$ cat src/rtl/gpu_vram_fill_controller_if.sv
// Bundles the register-block side (CPU writes and fill command) and the VRAM write side of the fill controller.
interface gpu_vram_fill_controller_if #(
  parameter int ADDR_W = 15,
  parameter int DATA_W = 8
);
  logic [ADDR_W-1:0] cpu_vram_addr;
  logic [DATA_W-1:0] cpu_vram_data;
  logic              cpu_vram_we;
  logic              fill_start;
  logic              fill_abort;
  logic [ADDR_W-1:0] fill_base_addr;
  logic [7:0]        fill_width;
  logic [7:0]        fill_height;
  logic [7:0]        fill_stride;
  logic [DATA_W-1:0] fill_value;
  logic [ADDR_W-1:0] vram_addr;
  logic [DATA_W-1:0] vram_data;
  logic              vram_we;
  logic              fill_busy;
  logic              fill_done;

  modport master (
    output cpu_vram_addr, cpu_vram_data, cpu_vram_we,
    output fill_start, fill_abort, fill_base_addr, fill_width, fill_height, fill_stride, fill_value,
    input  vram_addr, vram_data, vram_we, fill_busy, fill_done
  );

  modport slave (
    input  cpu_vram_addr, cpu_vram_data, cpu_vram_we,
    input  fill_start, fill_abort, fill_base_addr, fill_width, fill_height, fill_stride, fill_value,
    output vram_addr, vram_data, vram_we, fill_busy, fill_done
  );
endinterface

$ cat src/rtl/gpu_vram_fill_controller.sv
// Shares the VRAM write port between CPU writes and a rectangle-fill engine; 1-cycle registered write path.
// CPU writes always win; the fill engine simply holds its counters in any cycle the CPU writes.
module gpu_vram_fill_controller #(
  parameter int ADDR_W = 15,
  parameter int DATA_W = 8
) (
  input  logic                        clk_cpu,
  input  logic                        rst_n,
  gpu_vram_fill_controller_if.slave   bus
);

  typedef enum logic [1:0] {S_IDLE, S_FILL, S_DONE} state_t;

  state_t            state_q, state_d;
  logic [ADDR_W-1:0] vram_addr_q, vram_addr_d;
  logic [DATA_W-1:0] vram_data_q, vram_data_d;
  logic              vram_we_q, vram_we_d;
  logic              busy_q, busy_d;
  logic              done_q, done_d;
  logic [7:0]        width_q, width_d;
  logic [7:0]        height_q, height_d;
  logic [7:0]        stride_q, stride_d;
  logic [DATA_W-1:0] value_q, value_d;
  logic [7:0]        col_q, col_d;
  logic [7:0]        row_q, row_d;
  logic [ADDR_W-1:0] cur_addr_q, cur_addr_d;
  logic [ADDR_W-1:0] row_addr_q, row_addr_d;

  logic              col_last;
  logic              row_last;
  logic [ADDR_W-1:0] stride_ext;

  assign col_last   = (col_q == width_q - 8'd1);
  assign row_last   = (row_q == height_q - 8'd1);
  assign stride_ext = {{(ADDR_W-8){1'b0}}, stride_q};

  always_ff @(posedge clk_cpu or negedge rst_n) begin
    if (!rst_n) begin
      state_q <= S_IDLE;
    end else begin
      state_q <= state_d;
    end
  end

  always_comb begin
    state_d = state_q;
    case (state_q)
      S_IDLE: begin
        if (bus.fill_start) begin
          state_d = (bus.fill_width != 8'd0 && bus.fill_height != 8'd0) ? S_FILL : S_DONE;
        end
      end
      S_FILL: begin
        if (bus.fill_abort) begin
          state_d = S_IDLE;
        end else if (!bus.cpu_vram_we && col_last && row_last) begin
          state_d = S_DONE;
        end
      end
      S_DONE:  state_d = S_IDLE;
      default: state_d = S_IDLE;
    endcase
  end

  always_comb begin
    vram_addr_d = vram_addr_q;
    vram_data_d = vram_data_q;
    vram_we_d   = 1'b0;
    busy_d      = busy_q;
    done_d      = 1'b0;
    width_d     = width_q;
    height_d    = height_q;
    stride_d    = stride_q;
    value_d     = value_q;
    col_d       = col_q;
    row_d       = row_q;
    cur_addr_d  = cur_addr_q;
    row_addr_d  = row_addr_q;

    if (bus.cpu_vram_we) begin
      vram_addr_d = bus.cpu_vram_addr;
      vram_data_d = bus.cpu_vram_data;
      vram_we_d   = 1'b1;
    end

    case (state_q)
      S_IDLE: begin
        if (bus.fill_start) begin
          width_d    = bus.fill_width;
          height_d   = bus.fill_height;
          stride_d   = bus.fill_stride;
          value_d    = bus.fill_value;
          col_d      = 8'd0;
          row_d      = 8'd0;
          cur_addr_d = bus.fill_base_addr;
          row_addr_d = bus.fill_base_addr;
          busy_d     = 1'b1;
        end
      end
      S_FILL: begin
        if (bus.fill_abort) begin
          busy_d = 1'b0;
        end else if (!bus.cpu_vram_we) begin
          vram_addr_d = cur_addr_q;
          vram_data_d = value_q;
          vram_we_d   = 1'b1;
          // Row wrap jumps from the saved row start so stride is exact regardless of width.
          if (col_last) begin
            col_d      = 8'd0;
            row_d      = row_q + 8'd1;
            row_addr_d = row_addr_q + stride_ext;
            cur_addr_d = row_addr_q + stride_ext;
          end else begin
            col_d      = col_q + 8'd1;
            cur_addr_d = cur_addr_q + {{(ADDR_W-1){1'b0}}, 1'b1};
          end
        end
      end
      S_DONE: begin
        busy_d = 1'b0;
        done_d = !bus.fill_abort;
      end
      default: ;
    endcase
  end

  always_ff @(posedge clk_cpu or negedge rst_n) begin
    if (!rst_n) begin
      vram_addr_q <= '0;
      vram_data_q <= '0;
      vram_we_q   <= 1'b0;
      busy_q      <= 1'b0;
      done_q      <= 1'b0;
      width_q     <= 8'd0;
      height_q    <= 8'd0;
      stride_q    <= 8'd0;
      value_q     <= '0;
      col_q       <= 8'd0;
      row_q       <= 8'd0;
      cur_addr_q  <= '0;
      row_addr_q  <= '0;
    end else begin
      vram_addr_q <= vram_addr_d;
      vram_data_q <= vram_data_d;
      vram_we_q   <= vram_we_d;
      busy_q      <= busy_d;
      done_q      <= done_d;
      width_q     <= width_d;
      height_q    <= height_d;
      stride_q    <= stride_d;
      value_q     <= value_d;
      col_q       <= col_d;
      row_q       <= row_d;
      cur_addr_q  <= cur_addr_d;
      row_addr_q  <= row_addr_d;
    end
  end

  assign bus.vram_addr = vram_addr_q;
  assign bus.vram_data = vram_data_q;
  assign bus.vram_we   = vram_we_q;
  assign bus.fill_busy = busy_q;
  assign bus.fill_done = done_q;

endmodule

$ cat src/flat_wrapper.sv
// flat-port wrapper written by rule: the top's interface ports become plain ports
module gpu_vram_fill_controller_flat 
#(
  parameter int ADDR_W = 15,
  parameter int DATA_W = 8
)
  (clk_cpu, rst_n, bus_cpu_vram_addr, bus_cpu_vram_data, bus_cpu_vram_we, bus_fill_start, bus_fill_abort, bus_fill_base_addr, bus_fill_width, bus_fill_height, bus_fill_stride, bus_fill_value, bus_vram_addr, bus_vram_data, bus_vram_we, bus_fill_busy, bus_fill_done);
  gpu_vram_fill_controller_if #(.ADDR_W(ADDR_W), .DATA_W(DATA_W)) bus_i ();
  input  logic clk_cpu;
  input  logic rst_n;
  input wire logic [$bits(bus_i.cpu_vram_addr)-1:0] bus_cpu_vram_addr;
  input wire logic [$bits(bus_i.cpu_vram_data)-1:0] bus_cpu_vram_data;
  input wire logic [$bits(bus_i.cpu_vram_we)-1:0] bus_cpu_vram_we;
  input wire logic [$bits(bus_i.fill_start)-1:0] bus_fill_start;
  input wire logic [$bits(bus_i.fill_abort)-1:0] bus_fill_abort;
  input wire logic [$bits(bus_i.fill_base_addr)-1:0] bus_fill_base_addr;
  input wire logic [$bits(bus_i.fill_width)-1:0] bus_fill_width;
  input wire logic [$bits(bus_i.fill_height)-1:0] bus_fill_height;
  input wire logic [$bits(bus_i.fill_stride)-1:0] bus_fill_stride;
  input wire logic [$bits(bus_i.fill_value)-1:0] bus_fill_value;
  output wire logic [$bits(bus_i.vram_addr)-1:0] bus_vram_addr;
  output wire logic [$bits(bus_i.vram_data)-1:0] bus_vram_data;
  output wire logic [$bits(bus_i.vram_we)-1:0] bus_vram_we;
  output wire logic [$bits(bus_i.fill_busy)-1:0] bus_fill_busy;
  output wire logic [$bits(bus_i.fill_done)-1:0] bus_fill_done;
  assign bus_i.cpu_vram_addr = bus_cpu_vram_addr;
  assign bus_i.cpu_vram_data = bus_cpu_vram_data;
  assign bus_i.cpu_vram_we = bus_cpu_vram_we;
  assign bus_i.fill_start = bus_fill_start;
  assign bus_i.fill_abort = bus_fill_abort;
  assign bus_i.fill_base_addr = bus_fill_base_addr;
  assign bus_i.fill_width = bus_fill_width;
  assign bus_i.fill_height = bus_fill_height;
  assign bus_i.fill_stride = bus_fill_stride;
  assign bus_i.fill_value = bus_fill_value;
  assign bus_vram_addr = bus_i.vram_addr;
  assign bus_vram_data = bus_i.vram_data;
  assign bus_vram_we = bus_i.vram_we;
  assign bus_fill_busy = bus_i.fill_busy;
  assign bus_fill_done = bus_i.fill_done;
  gpu_vram_fill_controller #(.ADDR_W(ADDR_W), .DATA_W(DATA_W)) u_core (.clk_cpu(clk_cpu), .rst_n(rst_n), .bus(bus_i));
endmodule
$ cat config.mk
export PLATFORM = ihp-sg13g2
export DESIGN_NAME = gpu_vram_fill_controller_flat
export DESIGN_NICKNAME = d
export VERILOG_FILES = /design/src/rtl/gpu_vram_fill_controller_if.sv /design/src/rtl/gpu_vram_fill_controller.sv /design/src/flat_wrapper.sv
export SDC_FILE = /design/constraint.sdc
export NUM_CORES = 1
export LEC_CHECK = 0
export ABC_CLOCK_PERIOD_IN_PS = 4300
export BUFFER_PORTS_ARGS = -buffer_cell sg13g2_buf_2
export CORE_ASPECT_RATIO = 0.9
export CORE_UTILIZATION = 62
export CTS_CLUSTER_SIZE = 8
export DETAILED_ROUTE_END_ITERATION = 8
export PLACE_DENSITY = 0.88
export SYNTH_ARGS = -nofsm -noshare
export SYNTH_HDL_FRONTEND = slang
export SYNTH_SLANG_ARGS = --single-unit
$ cat constraint.sdc
create_clock -name clk_cpu -period 4.3 [get_ports clk_cpu]
set_clock_uncertainty 0.15 [all_clocks]
set_input_delay 0.43 -clock clk_cpu [delete_from_list [all_inputs] [get_ports clk_cpu]]
set_output_delay 0.43 -clock clk_cpu [all_outputs]
set_load 0.1 [all_outputs]
$ cat ihp-sg13g2_excerpts/config.mk
# Excerpt of ihp-sg13g2/config.mk
# The design's config.mk overrides what is set with ?=.
export DONT_USE_CELLS += \
sg13g2_lgcp_1 \
sg13g2_sighold \
sg13g2_slgcp_1 \
sg13g2_dfrbp_2
export CORE_MARGIN ?= 17.5
export PLACE_DENSITY ?= 0.65
export MIN_ROUTING_LAYER    ?= Metal2
export MAX_ROUTING_LAYER    ?= Metal5
$ cat ihp-sg13g2_excerpts/tech.lef
# Excerpt of ihp-sg13g2/lef/sg13g2_tech.lef
LAYER Metal2
  TYPE ROUTING ;
  DIRECTION VERTICAL ;
  PITCH 0.48 ;
  WIDTH 0.20 ;
END Metal2
LAYER Metal3
  TYPE ROUTING ;
  DIRECTION HORIZONTAL ;
  PITCH 0.42 ;
  WIDTH 0.20 ;
END Metal3
LAYER Metal4
  TYPE ROUTING ;
  DIRECTION VERTICAL ;
  PITCH 0.48 ;
  WIDTH 0.20 ;
END Metal4
LAYER Metal5
  TYPE ROUTING ;
  DIRECTION HORIZONTAL ;
  PITCH 0.42 ;
  WIDTH 0.20 ;
END Metal5
# Excerpt of ihp-sg13g2/lef/sg13g2_stdcell.lef
SITE CoreSite
  CLASS CORE ;
  SIZE 0.48 BY 3.78 ;
END CoreSite
$ cat ihp-sg13g2_excerpts/setRC.tcl
# Excerpt of ihp-sg13g2/setRC.tcl
# Resistance in kohm and capacitance in pF, per um of wire. Final timing uses extracted values instead.
set_layer_rc -layer Metal2 -resistance 2.53519E-03 -capacitance 1.69121E-04
set_layer_rc -layer Metal3 -resistance 1.54329E-03 -capacitance 1.82832E-04
set_layer_rc -layer Metal4 -resistance 6.31424E-04 -capacitance 1.66454E-04
set_layer_rc -layer Metal5 -resistance 6.84051E-04 -capacitance 8.57431E-05
set_wire_rc -signal -resistance 2.07259E-03 -capacitance 1.73072E-04
set_wire_rc -clock -resistance 2.48603E-03 -capacitance 1.44812E-04
$ cat ihp-sg13g2_excerpts/cells.lib
/* Parts of the Liberty data used for synthesis and timing (excerpt, values as in the source).
   Cells: for some kinds of gate, the type with the most total area after synthesis (run 1). Some
   cells of the worst setup path after synthesis (run 1) are included. Some of that path's arcs have
   their delay table, in full. Of an arc's conditions, only those that set its delay on the path are
   kept. Further tables are examples, with their first few index points only. Everything else is
   left out. */
/* ihp-sg13g2/lib/sg13g2_stdcell_typ_1p20V_25C.lib */
library (sg13g2_stdcell_typ_1p20V_25C) {
  delay_model : table_lookup;
  capacitive_load_unit (1,pf);
  leakage_power_unit : "1pW";
  time_unit : "1ns";
  voltage_unit : "1V";
  input_threshold_pct_fall : 50;
  input_threshold_pct_rise : 50;
  nom_temperature : 25;
  nom_voltage : 1.2;
  output_threshold_pct_fall : 50;
  output_threshold_pct_rise : 50;
  slew_lower_threshold_pct_fall : 20;
  slew_lower_threshold_pct_rise : 20;
  slew_upper_threshold_pct_fall : 80;
  slew_upper_threshold_pct_rise : 80;
  operating_conditions (sg13g2_stdcell_typ_1p20V_25C) {
    process : 1;
    temperature : 25;
    voltage : 1.2;
  }
  power_lut_template (POWER_7x7ds1) {
    variable_1 : input_transition_time;
    variable_2 : total_output_net_capacitance;
  }
  lu_table_template (TIMING_DELAY_7x7ds1) {
    variable_1 : input_net_transition;
    variable_2 : total_output_net_capacitance;
  }
  power_lut_template (passive_POWER_7x1ds1) {
    variable_1 : input_transition_time;
  }
  cell (sg13g2_a21oi_1) {
    area : 9.072;
    cell_leakage_power : 114.477;
    pin (Y) {
      direction : "output";
      function : "!((A1*A2)+B1)";
    }
    pin (A1) {
      direction : "input";
      capacitance : 0.00301392;
      rise_capacitance : 0.00298592;
      fall_capacitance : 0.00304192;
    }
    pin (A2) {
      direction : "input";
      capacitance : 0.00304949;
      rise_capacitance : 0.00309582;
      fall_capacitance : 0.00300316;
    }
    pin (B1) {
      direction : "input";
      capacitance : 0.00287829;
      rise_capacitance : 0.0029488;
      fall_capacitance : 0.00280779;
    }
  }
  cell (sg13g2_buf_8) {
    area : 23.5872;
    pin (X) {
      direction : "output";
      function : "A";
      timing () {
        related_pin : "A";
        timing_sense : positive_unate;
        timing_type : combinational;
        cell_fall (TIMING_DELAY_7x7ds1) {
          index_1 ("0.0186, 0.0966, 0.174, 0.3294, 0.6408, 1.263, 2.5074");
          index_2 ("0.001, 0.1872, 0.312, 0.5184, 0.864, 1.44, 2.4");
          values ( \
            "0.0630408, 0.128584, 0.164302, 0.222447, 0.319423, 0.480942, 0.749679", \
            "0.100198, 0.166951, 0.202729, 0.260967, 0.357986, 0.519298, 0.787991", \
            "0.124937, 0.193854, 0.229647, 0.287936, 0.384826, 0.546217, 0.814808", \
            "0.160674, 0.234479, 0.270332, 0.328381, 0.425315, 0.58644, 0.855168", \
            "0.209615, 0.292884, 0.329405, 0.386781, 0.483137, 0.643491, 0.912004", \
            "0.270826, 0.368124, 0.405768, 0.465241, 0.5607, 0.720198, 0.98756", \
            "0.347584, 0.465706, 0.509064, 0.569767, 0.666411, 0.82741, 1.09411" \
          );
        }
      }
    }
    pin (A) {
      direction : "input";
      capacitance : 0.00856578;
      rise_capacitance : 0.00870885;
      fall_capacitance : 0.00842272;
    }
  }
  cell (sg13g2_dfrbpq_1) {
    area : 48.9888;
    cell_leakage_power : 510.516;
    pin (Q) {
      direction : "output";
      function : "IQ";
    }
    pin (CLK) {
      direction : "input";
      capacitance : 0.00276968;
      rise_capacitance : 0.00296935;
      fall_capacitance : 0.00253673;
      internal_power () {
        rise_power (passive_POWER_7x1ds1) {
          index_1 ("0.0186, 0.0966, 0.174");
          values ( \
            "0.0110468, 0.0106605, 0.0106869" \
          );
        }
      }
    }
    pin (D) {
      direction : "input";
      capacitance : 0.00141962;
      rise_capacitance : 0.00140953;
      fall_capacitance : 0.00142972;
    }
    pin (RESET_B) {
      direction : "input";
      capacitance : 0.00508666;
      rise_capacitance : 0.00509659;
      fall_capacitance : 0.00507838;
    }
    ff (IQ,IQN) {
      clear : "RESET_B'";
      clocked_on : "CLK";
      next_state : "D";
    }
  }
  cell (sg13g2_mux2_1) {
    area : 18.144;
    cell_leakage_power : 246.339;
    pin (X) {
      direction : "output";
      function : "(!S*A0)+(S*A1)";
      timing () {
        related_pin : "S";
        timing_sense : positive_unate;
        timing_type : combinational;
        when : "(!A0 * A1)";
        cell_fall (TIMING_DELAY_7x7ds1) {
          index_1 ("0.0186, 0.0966, 0.174, 0.3294, 0.6408, 1.263, 2.5074");
          index_2 ("0.001, 0.0234, 0.039, 0.0648, 0.108, 0.18, 0.3");
          values ( \
            "0.108231, 0.174103, 0.210186, 0.268315, 0.364718, 0.52482, 0.791297", \
            "0.13872, 0.20482, 0.241274, 0.299409, 0.395742, 0.555853, 0.822246", \
            "0.160688, 0.228133, 0.264794, 0.323126, 0.419581, 0.579726, 0.846489", \
            "0.194421, 0.265247, 0.302119, 0.360774, 0.4575, 0.617735, 0.884337", \
            "0.242293, 0.319649, 0.357619, 0.416473, 0.513441, 0.673999, 0.940927", \
            "0.305747, 0.394415, 0.434667, 0.494957, 0.591891, 0.752426, 1.01931", \
            "0.392534, 0.498699, 0.543199, 0.606752, 0.705641, 0.86717, 1.13446" \
          );
        }
      }
    }
    pin (A0) {
      direction : "input";
      capacitance : 0.00278055;
      rise_capacitance : 0.00282301;
      fall_capacitance : 0.00273808;
    }
    pin (A1) {
      direction : "input";
      capacitance : 0.00288461;
      rise_capacitance : 0.0029269;
      fall_capacitance : 0.00284232;
    }
    pin (S) {
      direction : "input";
      capacitance : 0.00505031;
      rise_capacitance : 0.00509659;
      fall_capacitance : 0.00500403;
    }
  }
  cell (sg13g2_o21ai_1) {
    area : 9.072;
    cell_leakage_power : 126.64;
    pin (Y) {
      direction : "output";
      function : "!((A1+A2)*B1)";
      internal_power () {
        related_pin : "B1";
        rise_power (POWER_7x7ds1) {
          index_1 ("0.0186, 0.0966, 0.174");
          index_2 ("0.001, 0.0234");
          values ( \
            "0.00172614, 0.00224959", \
            "0.00156982, 0.00200902", \
            "0.00172095, 0.00186158" \
          );
        }
      }
    }
    pin (A1) {
      direction : "input";
      capacitance : 0.00337155;
      rise_capacitance : 0.00346418;
      fall_capacitance : 0.00327892;
    }
    pin (A2) {
      direction : "input";
      capacitance : 0.0033406;
      rise_capacitance : 0.00352754;
      fall_capacitance : 0.00315366;
    }
    pin (B1) {
      direction : "input";
      capacitance : 0.00320963;
      rise_capacitance : 0.00329962;
      fall_capacitance : 0.00311964;
    }
  }
}
Use of the excerpt's cells after synthesis (run 1)
{"cell_type": "dfrbpq_1", "n": 106, "area_um2": 5192.8}
{"cell_type": "o21ai_1", "n": 92, "area_um2": 834.6}
{"cell_type": "a21oi_1", "n": 74, "area_um2": 671.3}
{"cell_type": "mux2_1", "n": 36, "area_um2": 653.2}
{"cell_type": "buf_8", "n": 1, "area_um2": 23.6}
{"cell_type": "other types (27)", "n": 397, "area_um2": 3633.5}
{"cell_type": "all cells", "n": 706, "area_um2": 11009.1}

Worst setup path after synthesis (run 1), arc by arc
No wires, ideal clock.
{"block": "synth_path_start", "path_type": "register to register", "launch_clk_at_ns": 0.0000}
{"cell_type": "dfrbpq_1", "arc": "CLK to Q", "edge_in_out": "rise to fall", "input_transition_ns": 0.0000, "output_load_pF": 0.0084, "arc_delay_ns": 0.1635}
{"cell_type": "buf_8", "arc": "A to X", "edge_in_out": "fall to fall", "input_transition_ns": 0.0358, "output_load_pF": 0.0205, "arc_delay_ns": 0.0781}
{"cell_type": "nor3_2", "arc": "A to Y", "edge_in_out": "fall to rise", "input_transition_ns": 0.0239, "output_load_pF": 0.0201, "arc_delay_ns": 0.1570}
{"cell_type": "nand2_2", "arc": "A to Y", "edge_in_out": "rise to fall", "input_transition_ns": 0.1628, "output_load_pF": 0.0077, "arc_delay_ns": 0.0796}
{"cell_type": "mux2_1", "arc": "S to X", "edge_in_out": "fall to fall", "input_transition_ns": 0.0592, "output_load_pF": 0.0054, "arc_delay_ns": 0.1371}
{"cell_type": "or2_1", "arc": "B to X", "edge_in_out": "fall to fall", "input_transition_ns": 0.0427, "output_load_pF": 0.0030, "arc_delay_ns": 0.1016}
{"cell_type": "a221oi_1", "arc": "A2 to Y", "edge_in_out": "fall to rise", "input_transition_ns": 0.0284, "output_load_pF": 0.0027, "arc_delay_ns": 0.1373}
{"cell_type": "buf_2", "arc": "A to X", "edge_in_out": "rise to rise", "input_transition_ns": 0.1083, "output_load_pF": 0.0260, "arc_delay_ns": 0.1362}
{"cell_type": "nor2_2", "arc": "B to Y", "edge_in_out": "rise to fall", "input_transition_ns": 0.0659, "output_load_pF": 0.0080, "arc_delay_ns": 0.0438}
{"cell_type": "nor2_2", "arc": "B to Y", "edge_in_out": "fall to rise", "input_transition_ns": 0.0352, "output_load_pF": 0.0258, "arc_delay_ns": 0.1135}
{"cell_type": "nand3_1", "arc": "B to Y", "edge_in_out": "rise to fall", "input_transition_ns": 0.1263, "output_load_pF": 0.0051, "arc_delay_ns": 0.1130}
{"cell_type": "xnor2_1", "arc": "B to Y", "edge_in_out": "fall to fall", "input_transition_ns": 0.0779, "output_load_pF": 0.0025, "arc_delay_ns": 0.1024}
{"cell_type": "and2_1", "arc": "B to X", "edge_in_out": "fall to fall", "input_transition_ns": 0.0408, "output_load_pF": 0.0014, "arc_delay_ns": 0.0728}
{"block": "synth_capture", "arrival_time_ns": 1.4358, "required_ns": 4.0319, "slack_ns": 2.5960}

==> results of run 1 <==
==> per-stage QoR <==
step                area (um^2)  utilization (%)
finish                    12700             72.6
global route              12700             72.6
floorplan                 11000                -
global placement          11900             68.1
detailed placement        11900             68.1
CTS                       12700             72.6
==> sequential cells by signal, summed over array words and instances, names as in the netlist <==
signal and count:
u_core.bus.fill_busy 1, u_core.bus.fill_done 1, u_core.bus.vram_addr 15, u_core.bus.vram_data 8
u_core.bus.vram_we 1, u_core.col_q 8, u_core.cur_addr_q 15, u_core.height_q 8
u_core.row_addr_q 15, u_core.row_q 8, u_core.state_q 2, u_core.stride_q 8
u_core.value_q 8, u_core.width_q 8
==> synth_stat cells, types with 4 or more instances <==
library cell	instances
a21o_1	9
a21oi_1	74
a221oi_1	10
a22oi_1	19
and2_1	34
and3_1	6
buf_1	36
buf_2	13
dfrbpq_1	106
inv_1	30
mux2_1	36
nand2_1	72
nand2b_1	12
nand3_1	18
nand4_1	8
nor2_1	42
nor2_2	4
nor2b_1	8
nor3_1	16
nor4_1	5
o21ai_1	92
or2_1	10
xnor2_1	20
xor2_1	13
==> critical path: cells and delay by family (launching register included) <==
family,cells,cell delay [ns]
AOI/OAI and AO/OA,4,0.52
xor gates and xnor gates,1,0.18
buffers and inverters,4,0.74
DFF,1,0.24
and+or+nand+nor,3,0.53
==> layout make-up <==
type / instances / share of cell area (%)
inverter: 30 / 1.29
clock buffer: 17 / 5.90
multi-input combinational: 518 / 41.1
sequential: 106 / 40.9
clock inverter: 6 / 0.257
timing repair buffer: 159 / 10.5
==> path summary, 6_finish.rpt <==
path	slack, ns	to
max in group asynchronous	2.84	u_core.width_q[0]$_DFFE_PN0P_
setup / recovery	1.81	u_core.row_addr_q[9]$_DFFE_PN0P_
setup reg to reg	1.81	u_core.row_addr_q[9]$_DFFE_PN0P_
hold / removal	0.13	u_core.bus.fill_done$_DFF_PN0_
hold reg to reg	0.17	u_core.value_q[2]$_DFFE_PN0P_
min in group asynchronous	0.21	u_core.row_addr_q[5]$_DFFE_PN0P_
==> power groups by stage <==
stage | Combinational, mW | Sequential, mW | Clock [mW]
after floorplan | 1.03 | 2.15 | 0
after global placement | 1.45 | 2.03 | 0
after detailed placement | 1.51 | 2.05 | 0
after CTS | 1.53 | 2.04 | 0.853
after global routing | 1.68 | 2.08 | 0.889
final | 1.56 | 2.05 | 0.849
==> cells by family after synthesis <==
| kind of cell | synth area share (%) |
|---|---|
| simple gates | 19.2 |
| compound gates | 17.9 |
| mux | 5.93 |
| flops | 47.2 |
| buf+inv | 5.41 |
| xor+xnor | 4.35 |
==> per-layer routing <==
metal	global-route usage [%]	wire length, um
Metal2	30.5	12200
Metal3	16.3	9930
Metal4	0.434	1660
Metal5	0.0997	122
==> impl_metrics.py, run 1 <==
metrics = {
    "run_status": {
        "run_status": "finished, violations left",
        "violated_checks": "max-fanout violations",
    },
    "setup_path": {
        "crit_path_cell_trace": "nor3_2 > xor2_1 > a21oi_1 > or2_1 > a221oi_1 > buf_1 > buf_1 > and2_1 > buf_1 > inv_1 > o21ai_1 > a21oi_1",
        "r2r.worst_path.cells": 12,
        "worst_path_largest_cell_delay_ns": 0.24,
        "r2r-start": "u_core.width_q[0]$_DFFE_PN0P_",
        "crit_path_frequent_cell": "buf_1",
        "crit_type": "reg2reg",
        "worst-path-max-fanout": 8,
        "timing.critical_path.from": "u_core.width_q[0]$_DFFE_PN0P_",
        "cell_at_the_slowest_stage_of_the_critical_path": "dfrbpq_1",
        "required_ns": 4.32,
        "worst_ep_arrival_time_ns": 2.51,
        "end_kind": "flip-flop",
        "startpoint_type_of_the_worst_setup_path": "flip-flop",
    },
    "sta": {
        "finalCriticalPeriod_ns": 2.49,
        "hold-worst-slack_ns": 0.125,
        "rsz0062_at_grt": "no",
        "timing.slew.headroom_pct": 85.9,
        "timing_worst_slew_pin_value_ns": 0.355,
        "fanout_violations": 1,
        "hold_viol_final": 0,
        "timing.fmax_ghz": 0.402,
        "setup_total_negative_slack_ns": 0,
        "drv_slew": 0,
        "final_critical_path_setup_slack_ns": 1.81,
        "final_setup_violation_count": 0,
        "timing.final.crit_share_pct": 57.8,
    },
    "placement": {
        "place.detailed.instances": 813,
        "port_buffers": 100,
        "gp_congestion": 0.482,
        "placement.setup.worst_slack_ns": 1.95,
        "hpwl_mm": 18.6,
    },
    "clocking": {
        "tritoncts": "built",
        "cts.path.max_buffers": 2,
        "clk_pin_slew_worst_paths_ns": 0.03,
        "cts-root-buf": "buf_8",
        "post_cts_resize_count": 0,
        "clock_tree.htree_level_count": 4,
        "cts_sinks": 106,
        "clk_latency_ns": 0.30,
        "cts-hold-fix-buffers": 0,
        "cts_bufs_inserted": 17,
        "cts_post_setup_buffers_inserted": 0,
    },
    "synth": {
        "yosysWarnings": 1,
        "syn-cell-area_mm2": 0.0110,
        "synthesis.area_per_instance_um2": 15.6,
        "synth_cell_type_count": 32,
        "synth.yosys.seq_area_share_pct": 47.2,
        "ys_ff_latch": 106,
        "synth_top_flop_cell": "dfrbpq_1",
        "synthCells": 706,
        "yosys.area.top_type": "dfrbpq_1",
        "post_synthesis_net_count": 781,
        "share_of_the_synthesized_area_in_the_top_cell_type_pct": 47.2,
        "synth.area.top_cells": "dfrbpq_1 (47%), o21ai_1 (7.6%), a21oi_1 (6.1%)",
    },
    "die": {
        "io_pins": 101,
        "num_tap_cells": 0,
        "initial_core_util_pct": 63.0,
        "die_height_um": 161,
        "die_w_um": 175,
        "full_die_area_mm2": 0.0283,
        "num_rows": 33,
        "core_mm2": 0.0175,
    },
    "cells_and_area": {
        "layout.area.seq_mm2": 0.00519,
        "non_filler_instances": 836,
        "most-common-layout-cells": "dfrbpq_1 (106), buf_2 (100), o21ai_1 (92)",
        "multi_input_area_mm2": 0.00522,
        "post_route_cells_drive_above_1_share_pct": 14.8,
        "antennaDiodeCount": 0,
        "fillers": 732,
        "nets": 907,
        "area.growth.synth_to_final_pct": 15.3,
        "commonest_non_fill_non_tap_cell_in_the_layout": "dfrbpq_1",
    },
    "routing": {
        "num_vias": 5710,
        "drt_wl_total_mm": 23.9,
        "antenna_nets_post_route": 0,
        "detail_route.wl_per_cell_um": 28.6,
        "drc": 0,
        "drt_first_iter_violations": 687,
        "drt_pass1_iterations": 5,
        "via_per_inst": 6.83,
    },
    "pwr": {
        "power_frac_seq_pct": 46.0,
        "cell_internal_power_mw": 2.97,
        "cellLeakagePower_nw": 397,
        "peakVddDrop_v": 0.00367,
        "p_switching_mw": 1.48,
        "p_comb_share_pct": 34.9,
        "fin_total_pwr_mw": 4.45,
        "p_clk_share_pct": 19.1,
        "power.switching_fraction_pct": 33.3,
        "power_per_cell_area_mw_per_mm2": 351,
    },
    "global_routing": {
        "grt_pass1_wl_mm": 37.1,
        "grt_start_max_net_pins": 17,
        "grt-ovfl-total": 0,
        "grt_antenna_before_repair": 0,
        "first_global_vias": 5510,
        "groute.usage.overall_pct": 11.4,
    },
    "run": {
        "cap_violations": 0,
    },
    "worst_hold_path": {
        "hold_path_depth": 2,
        "min_path_type": "in2reg",
        "hold_path_startpoint": "bus_fill_abort",
    },
}
Power figures use the tool's default switching activity.
==> inputs of run 2 (changes only) <==
--- a/config.mk
+++ b/config.mk
@@ -5,13 +5,14 @@
 export SDC_FILE = /design/constraint.sdc
 export NUM_CORES = 1
 export LEC_CHECK = 0
-export ABC_CLOCK_PERIOD_IN_PS = 4300
+export ABC_AREA = 1
+export ABC_CLOCK_PERIOD_IN_PS = 2550
 export BUFFER_PORTS_ARGS = -buffer_cell sg13g2_buf_2
 export CORE_ASPECT_RATIO = 0.9
-export CORE_UTILIZATION = 62
+export CORE_UTILIZATION = 57
 export CTS_CLUSTER_SIZE = 8
 export DETAILED_ROUTE_END_ITERATION = 8
-export PLACE_DENSITY = 0.88
+export PLACE_DENSITY = 0.82
 export SYNTH_ARGS = -nofsm -noshare
 export SYNTH_HDL_FRONTEND = slang
 export SYNTH_SLANG_ARGS = --single-unit
==> constraint.sdc (replaced) <==
create_clock -name clk_cpu -period 2.55 [get_ports clk_cpu]
set_clock_uncertainty 0.15 [all_clocks]
set_input_delay 0.255 -clock clk_cpu [delete_from_list [all_inputs] [get_ports clk_cpu]]
set_output_delay 0.255 -clock clk_cpu [all_outputs]
set_load 0.1 [all_outputs]
==> impl_metrics.py, run 2 <==
metrics = {
    "die": {
        "die_height_um": 162,
        "io_pins": 101,
        "core_mm2": 0.0175,
        "num_tap_cells": 0,
        "full_die_area_mm2": 0.0286,
        "die_w_um": 176,
        "num_rows": 33,
        "initial_core_util_pct": 58.4,
    },
    "clocking": {
        "cts_sinks": 106,
        "tritoncts": "built",
        "cts_post_setup_buffers_inserted": 0,
        "clock_tree.htree_level_count": 4,
        "clk_latency_ns": 0.30,
        "cts-root-buf": "buf_8",
        "clk_pin_slew_worst_paths_ns": 0.03,
        "cts_bufs_inserted": 17,
        "cts.path.max_buffers": 2,
    },
    "placement": {
        "placement.cell_area_mm2": 0.0113,
        "port_buffers": 100,
        "gp_congestion": 0.523,
        "placement.setup.worst_slack_ns": 0.408,
        "hpwl_mm": 15.8,
    },
    "routing": {
        "num_vias": 5059,
        "drt_pass1_iterations": 4,
        "metal3RoutedLength_mm": 8.88,
        "drt_first_iter_violations": 229,
        "drt_wl_total_mm": 20.7,
        "drc": 0,
        "via_per_inst": 6.07,
        "drt-metal2-wl_mm": 11.2,
        "detail_route.wl_per_cell_um": 24.9,
        "dr_wl_metal4_um": 653,
        "antenna_nets_post_route": 0,
    },
    "setup_path": {
        "path_delay_family": "simple AND/OR/NAND/NOR gates",
        "crit_path_cell_trace": "nor3_2 > inv_1 > nor2_2 > xnor2_1 > xor2_1 > nand4_1 > nor4_2 > nor2_1 > nor2_2 > inv_2 > buf_1 > buf_1 > nor2_1 > a221oi_1",
        "worst_path_largest_cell_delay_ns": 0.21,
        "worst-path-buf-inv": 4,
        "r2r_end": "u_core.cur_addr_q[12]$_DFFE_PN0P_",
        "required_ns": 2.56,
        "end_kind": "flip-flop",
        "worst_ep_arrival_time_ns": 2.26,
        "rrSetupSlack_ns": 0.31,
        "crit_type": "reg2reg",
        "cell_at_the_slowest_stage_of_the_critical_path": "dfrbpq_1",
        "r2r.worst_path.cells": 14,
        "r2r-start": "u_core.width_q[0]$_DFFE_PN0P_",
        "worst-path-max-fanout": 8,
        "startpoint_type_of_the_worst_setup_path": "flip-flop",
    },
    "synth": {
        "yosysMostFrequentCell": "nand2_1",
        "share_of_the_synthesized_area_in_the_top_cell_type_pct": 50.7,
        "synthCells": 655,
        "synthSimpleGateAreaFrac_pct": 24.6,
        "synth.yosys.seq_area_share_pct": 50.7,
        "synthMuxAreaShare_pct": 5.14,
        "synth_cell_type_count": 29,
        "synth_compound_area_share_pct": 8.11,
        "ys_ff_latch": 106,
        "synth.area.top_cells": "dfrbpq_1 (51%), nand2_1 (8.8%), mux2_1 (5.1%)",
        "syn-cell-area_mm2": 0.0102,
        "synthesis.area_per_instance_um2": 15.6,
        "yosys.area_share.xor_xnor_pct": 5.53,
        "post_synthesis_net_count": 730,
        "yosys.area.top_type": "dfrbpq_1",
        "yosysWarnings": 1,
        "synth_top_flop_cell": "dfrbpq_1",
        "synth_top_cells_by_count": "nand2_1 (124), dfrbpq_1 (106), inv_1 (71), nor2_1 (53), nand3_1 (45)",
        "main_combinational_cell_family_by_area_after_synthesis": "simple AND/OR/NAND/NOR gates",
    },
    "cells_and_area": {
        "nets": 904,
        "antennaDiodeCount": 0,
        "area.growth.synth_to_final_pct": 22.6,
        "post_route_cells_drive_above_1_share_pct": 17.3,
        "most-common-layout-cells": "nand2_1 (124), dfrbpq_1 (106), buf_2 (100)",
        "finish.instance_area_mm2": 0.0126,
        "commonest_non_fill_non_tap_cell_in_the_layout": "nand2_1",
    },
    "sta": {
        "setup_total_negative_slack_ns": 0,
        "timing_worst_slew_pin_value_ns": 0.276,
        "rsz0062_at_grt": "no",
        "timing.final.crit_share_pct": 88.0,
        "timing.fmax_ghz": 0.446,
        "hold_viol_final": 0,
        "hold-worst-slack_ns": 0.00928,
        "final_critical_path_setup_slack_ns": 0.306,
        "finalCriticalPeriod_ns": 2.24,
        "fanout_violations": 1,
        "drv_slew": 0,
        "final_setup_violation_count": 0,
        "timing.slew.headroom_pct": 89.0,
    },
    "global_routing": {
        "grt_start_max_net_pins": 17,
        "grt_antenna_before_repair": 0,
        "first_global_vias": 5138,
        "grt_pass1_wl_mm": 32.9,
        "groute.usage.overall_pct": 9.86,
        "grt-ovfl-total": 0,
    },
    "run_status": {
        "violated_checks": "max-fanout violations",
        "run_status": "finished, violations left",
    },
    "worst_hold_path": {
        "hold_path_startpoint": "bus_fill_width[6]",
        "hold_path_depth": 3,
        "hold_path_end": "u_core.width_q[6]$_DFFE_PN0P_",
        "min_path_type": "in2reg",
    },
    "pwr": {
        "peakVddDrop_v": 0.0360,
        "power_per_cell_area_mw_per_mm2": 580,
        "fin_total_pwr_mw": 7.28,
        "cellLeakagePower_nw": 404,
    },
    "run": {
        "cap_violations": 0,
    },
}
==> run 2: cells by family after synthesis <==
family,count (synthesis)
xor+xnor,39
mux,29
compound gates,84
simple gates,300
buf+inv,97
flops,106
==> run 2: final cells by class <==
class,count,area [um^2]
flip-flops and latches,106,5190
fillers,779,4990
multi-input cells,452,4450
repair buffers,179,1730
clock buffers,17,749
inverters,73,401
clock inverters,6,32.7
==> run 2: stage by stage <==
| stage | util, % | std cells |
|---|---|---|
| after CTS | 71.1 | 828 |
| after global placement | 64.5 | 782 |
| after detailed placement | 64.5 | 782 |
| after global routing | 71.6 | 833 |
| after floorplan | - | 655 |
| final | 71.6 | 833 |
==> run 2: worst min-delay path, delay by kind of cell <==
kind	cells	cell delay [ns]
AND/OR/NAND/NOR	1	0.04
buffers and inverters	1	0.06
AO/OA/AOI/OAI	1	0.04
==> run 2: routing by layer <==
metal,vias to the layer above,track usage (%),share of wire [%]
Metal5,-,0,0.019
Metal3,126,14.9,43
Metal1,2593,-,-
Metal2,2338,25.7,54
Metal4,2,0,3.2
==> run 2: how the worst max path moves through the flow <==
stage                     cells past startpoint                             start  slack (ns)                           endpoint
after floorplan                              17  u_core.cur_addr_q[0]$_DFFE_PN0P_        0.80  u_core.cur_addr_q[14]$_DFFE_PN0P_
after global placement                       17     u_core.width_q[0]$_DFFE_PN0P_        0.51  u_core.cur_addr_q[12]$_DFFE_PN0P_
after detailed placement                     17     u_core.width_q[0]$_DFFE_PN0P_        0.41  u_core.cur_addr_q[12]$_DFFE_PN0P_
after CTS                                    14     u_core.width_q[0]$_DFFE_PN0P_        0.34  u_core.cur_addr_q[12]$_DFFE_PN0P_
after global routing                         14     u_core.width_q[0]$_DFFE_PN0P_        0.11  u_core.cur_addr_q[12]$_DFFE_PN0P_
final                                        14     u_core.width_q[0]$_DFFE_PN0P_        0.31  u_core.cur_addr_q[12]$_DFFE_PN0P_
==> run 2: timing repair <==
action | in CTS | in global routing
endpoints found under the setup margin | 0 | 0
endpoints found under the hold margin | 23 | 5
gates resized for setup | 0 | 0
hold buffers | 23 | 5
==> run 2: report_power, final <==
part | internal [mW] | switching [mW]
registers | 3.14 | 0.318
logic | 0.892 | 1.51
clock network | 0.945 | 0.471
total | 4.98 | 2.30
==> inputs of run 3 (changes only) <==
--- a/config.mk
+++ b/config.mk
@@ -7,12 +7,13 @@
 export LEC_CHECK = 0
 export ABC_AREA = 1
 export ABC_CLOCK_PERIOD_IN_PS = 2550
-export BUFFER_PORTS_ARGS = -buffer_cell sg13g2_buf_2
 export CORE_ASPECT_RATIO = 0.9
-export CORE_UTILIZATION = 57
+export CORE_UTILIZATION = 62
 export CTS_CLUSTER_SIZE = 8
 export DETAILED_ROUTE_END_ITERATION = 8
-export PLACE_DENSITY = 0.82
+export DONT_BUFFER_PORTS = 1
+export PLACE_DENSITY = 0.81
 export SYNTH_ARGS = -nofsm -noshare
 export SYNTH_HDL_FRONTEND = slang
 export SYNTH_SLANG_ARGS = --single-unit
+export TNS_END_PERCENT = 10
==> impl_metrics.py, run 3 (synthesis gave the netlist of run 2 again) <==
metrics = {
    "run_status": {
        "run_status": "finished, violations left",
        "violated_checks": "max-fanout violations",
    },
    "worst_hold_path": {
        "min_path_type": "in2reg",
    },
    "pwr": {
        "p_clk_share_pct": 13.1,
        "p_switching_mw": 2.21,
        "p_comb_share_pct": 30.1,
        "power.switching_fraction_pct": 33.1,
        "cell_internal_power_mw": 4.48,
        "peakVddDrop_v": 0.00441,
        "power_per_cell_area_mw_per_mm2": 547,
        "cellLeakagePower_nw": 319,
        "power_frac_seq_pct": 56.7,
    },
    "cells_and_area": {
        "postLayoutCoreUtil_pct": 77.4,
        "commonest_non_fill_non_tap_cell_in_the_layout": "nand2_1",
        "nets": 860,
        "antennaDiodeCount": 0,
        "fillers": 611,
        "most-common-layout-cells": "nand2_1 (124), dfrbpq_1 (106), dlygate4sd3_1 (86)",
        "post_route_cells_drive_above_1_share_pct": 5.70,
        "layout.area.seq_mm2": 0.00519,
        "multi_input_area_mm2": 0.00445,
        "area.growth.synth_to_final_pct": 19.3,
    },
    "sta": {
        "timing.final.crit_share_pct": 87.3,
        "drv_slew": 0,
        "timing_worst_slew_pin_value_ns": 0.476,
        "hold_viol_final": 0,
        "timing.slew.headroom_pct": 81.0,
        "rsz0062_at_grt": "no",
        "finalCriticalPeriod_ns": 2.23,
        "fanout_violations": 1,
        "final_setup_violation_count": 0,
        "setup_total_negative_slack_ns": 0,
        "timing.fmax_ghz": 0.449,
        "final_critical_path_setup_slack_ns": 0.325,
    },
    "setup_path": {
        "end_kind": "flip-flop",
        "path_delay_family": "simple AND/OR/NAND/NOR gates",
        "required_ns": 2.63,
        "crit_path_cell_trace": "nand2_2 > o21ai_1 > nand2_2 > nand2_2 > nand2_2 > nand2_2 > nand3_1 > nand2_2 > nand2_2 > nand2_2 > nand4_1 > nor3_2 > nand3_1 > nand3_1 > nand3_1 > nand2_1 > nand2_2",
        "worst-path-buf-inv": 0,
        "worst_path_largest_cell_delay_ns": 0.28,
        "crit_path_frequent_cell": "nand2_2",
        "startpoint_type_of_the_worst_setup_path": "flip-flop",
        "cell_at_the_slowest_stage_of_the_critical_path": "nand4_1",
        "crit_type": "reg2reg",
        "worst-path-max-fanout": 5,
        "worst_ep_arrival_time_ns": 2.30,
    },
    "routing": {
        "detail_route.wl_per_cell_um": 27.4,
        "drt_pass1_iterations": 5,
        "via_per_inst": 6.39,
        "drc": 0,
        "num_vias": 5043,
        "antenna_nets_post_route": 0,
        "drt_wl_total_mm": 21.6,
        "drt_first_iter_violations": 441,
    },
    "placement": {
        "placement.setup.worst_slack_ns": 0.441,
        "port_buffers": 0,
        "gp_congestion": 0.526,
        "hpwl_mm": 14.1,
    },
    "run": {
        "cap_violations": 0,
    },
    "die": {
        "core_mm2": 0.0158,
        "io_pins": 101,
        "full_die_area_mm2": 0.0268,
        "die_height_um": 157,
        "num_rows": 31,
        "num_tap_cells": 0,
        "die_w_um": 170,
        "initial_core_util_pct": 64.8,
    },
    "global_routing": {
        "grt-ovfl-total": 0,
        "grt_start_max_net_pins": 75,
        "groute.usage.overall_pct": 10.9,
        "grt_pass1_wl_mm": 33.1,
        "first_global_vias": 5011,
        "grt_antenna_before_repair": 0,
    },
    "clocking": {
        "cts_bufs_inserted": 17,
        "cts_sinks": 106,
        "clk_latency_ns": 0.34,
        "clock_tree.htree_level_count": 4,
        "cts.path.max_buffers": 2,
        "post_cts_resize_count": 0,
        "clk_pin_slew_worst_paths_ns": 0.04,
        "tritoncts": "built",
        "cts-root-buf": "buf_4",
    },
}
-- run 3: cell count changes in the layout (fill, tap and decap cells not counted) --
cell           delta
buf_2            -99
dlygate4sd3_1    +58
buf_8            +15
buf_16           -16
buf_4             +1
buf_1             -3
-- run 3: power groups by stage --
stage	Sequential [mW]	Clock [mW]	Combinational, mW
after floorplan	3.71	0	1.51
after global placement	3.79	0	1.75
after detailed placement	3.81	0	1.83
after CTS	3.80	0.888	1.95
after global routing	3.86	0.951	2.24
final	3.80	0.879	2.02
-- run 3: what timing repair did --
action                    in CTS  in global routing
setup buffers                  0                  0
hold endpoints to repair     135                  0
hold buffers                  86                  0
-- run 3: worst min-delay path: stages --
cell	delay, ns
nor2_1	0.08
nand2_1	0.05
nand3_1	0.07
-- run 3: final timing paths --
path                                                        from                            endpoint  slack [ns]  depth (start not counted)
min in group asynchronous                                  rst_n        u_core.bus.vram_we$_DFF_PN0_        0.46                          2
max in group asynchronous                                  rst_n       u_core.state_q[0]$_DFFE_PN0P_        1.23                          4
worst max register to register  u_core.row_addr_q[0]$_DFFE_PN0P_   u_core.cur_addr_q[14]$_DFFE_PN0P_        0.32                         17
worst max-delay path            u_core.row_addr_q[0]$_DFFE_PN0P_   u_core.cur_addr_q[14]$_DFFE_PN0P_        0.32                         17
worst min-delay path                             bus_cpu_vram_we  u_core.bus.vram_addr[11]$_DFF_PN0_        0.02                          3
worst min register to register  u_core.cur_addr_q[5]$_DFFE_PN0P_   u_core.bus.vram_addr[5]$_DFF_PN0_        0.16                          2
-- run 3: area by class of cell --
class	instances	area share [%]
sequential	106	42.5
clock inverter	6	0.267
clock buffer	17	3.21
multi-input combinational	452	36.4
inverter	73	3.28
timing repair buffer	135	14.4
-- run 3: routing by layer --
metal	track usage, %	up-vias	wire length [um]	part of all wire, %
Metal4	0.276	2	1160	5.4
Metal3	15.7	199	8890	41
Metal2	29.0	2336	11500	53
Metal1	-	2506	-	-
Metal5	0	-	21	0.097
-- run 3: through the flow --
step	std cells	hold slack [ns]	total power [mW]	instance area (um^2)
floorplan	655	0.123	5.22	10200
global placement	661	0.143	5.54	10300
detailed placement	661	0.152	5.65	10300
CTS	770	0.00246	6.64	12100
global route	789	0.00312	7.05	12200
finish	789	0.0179	6.69	12200
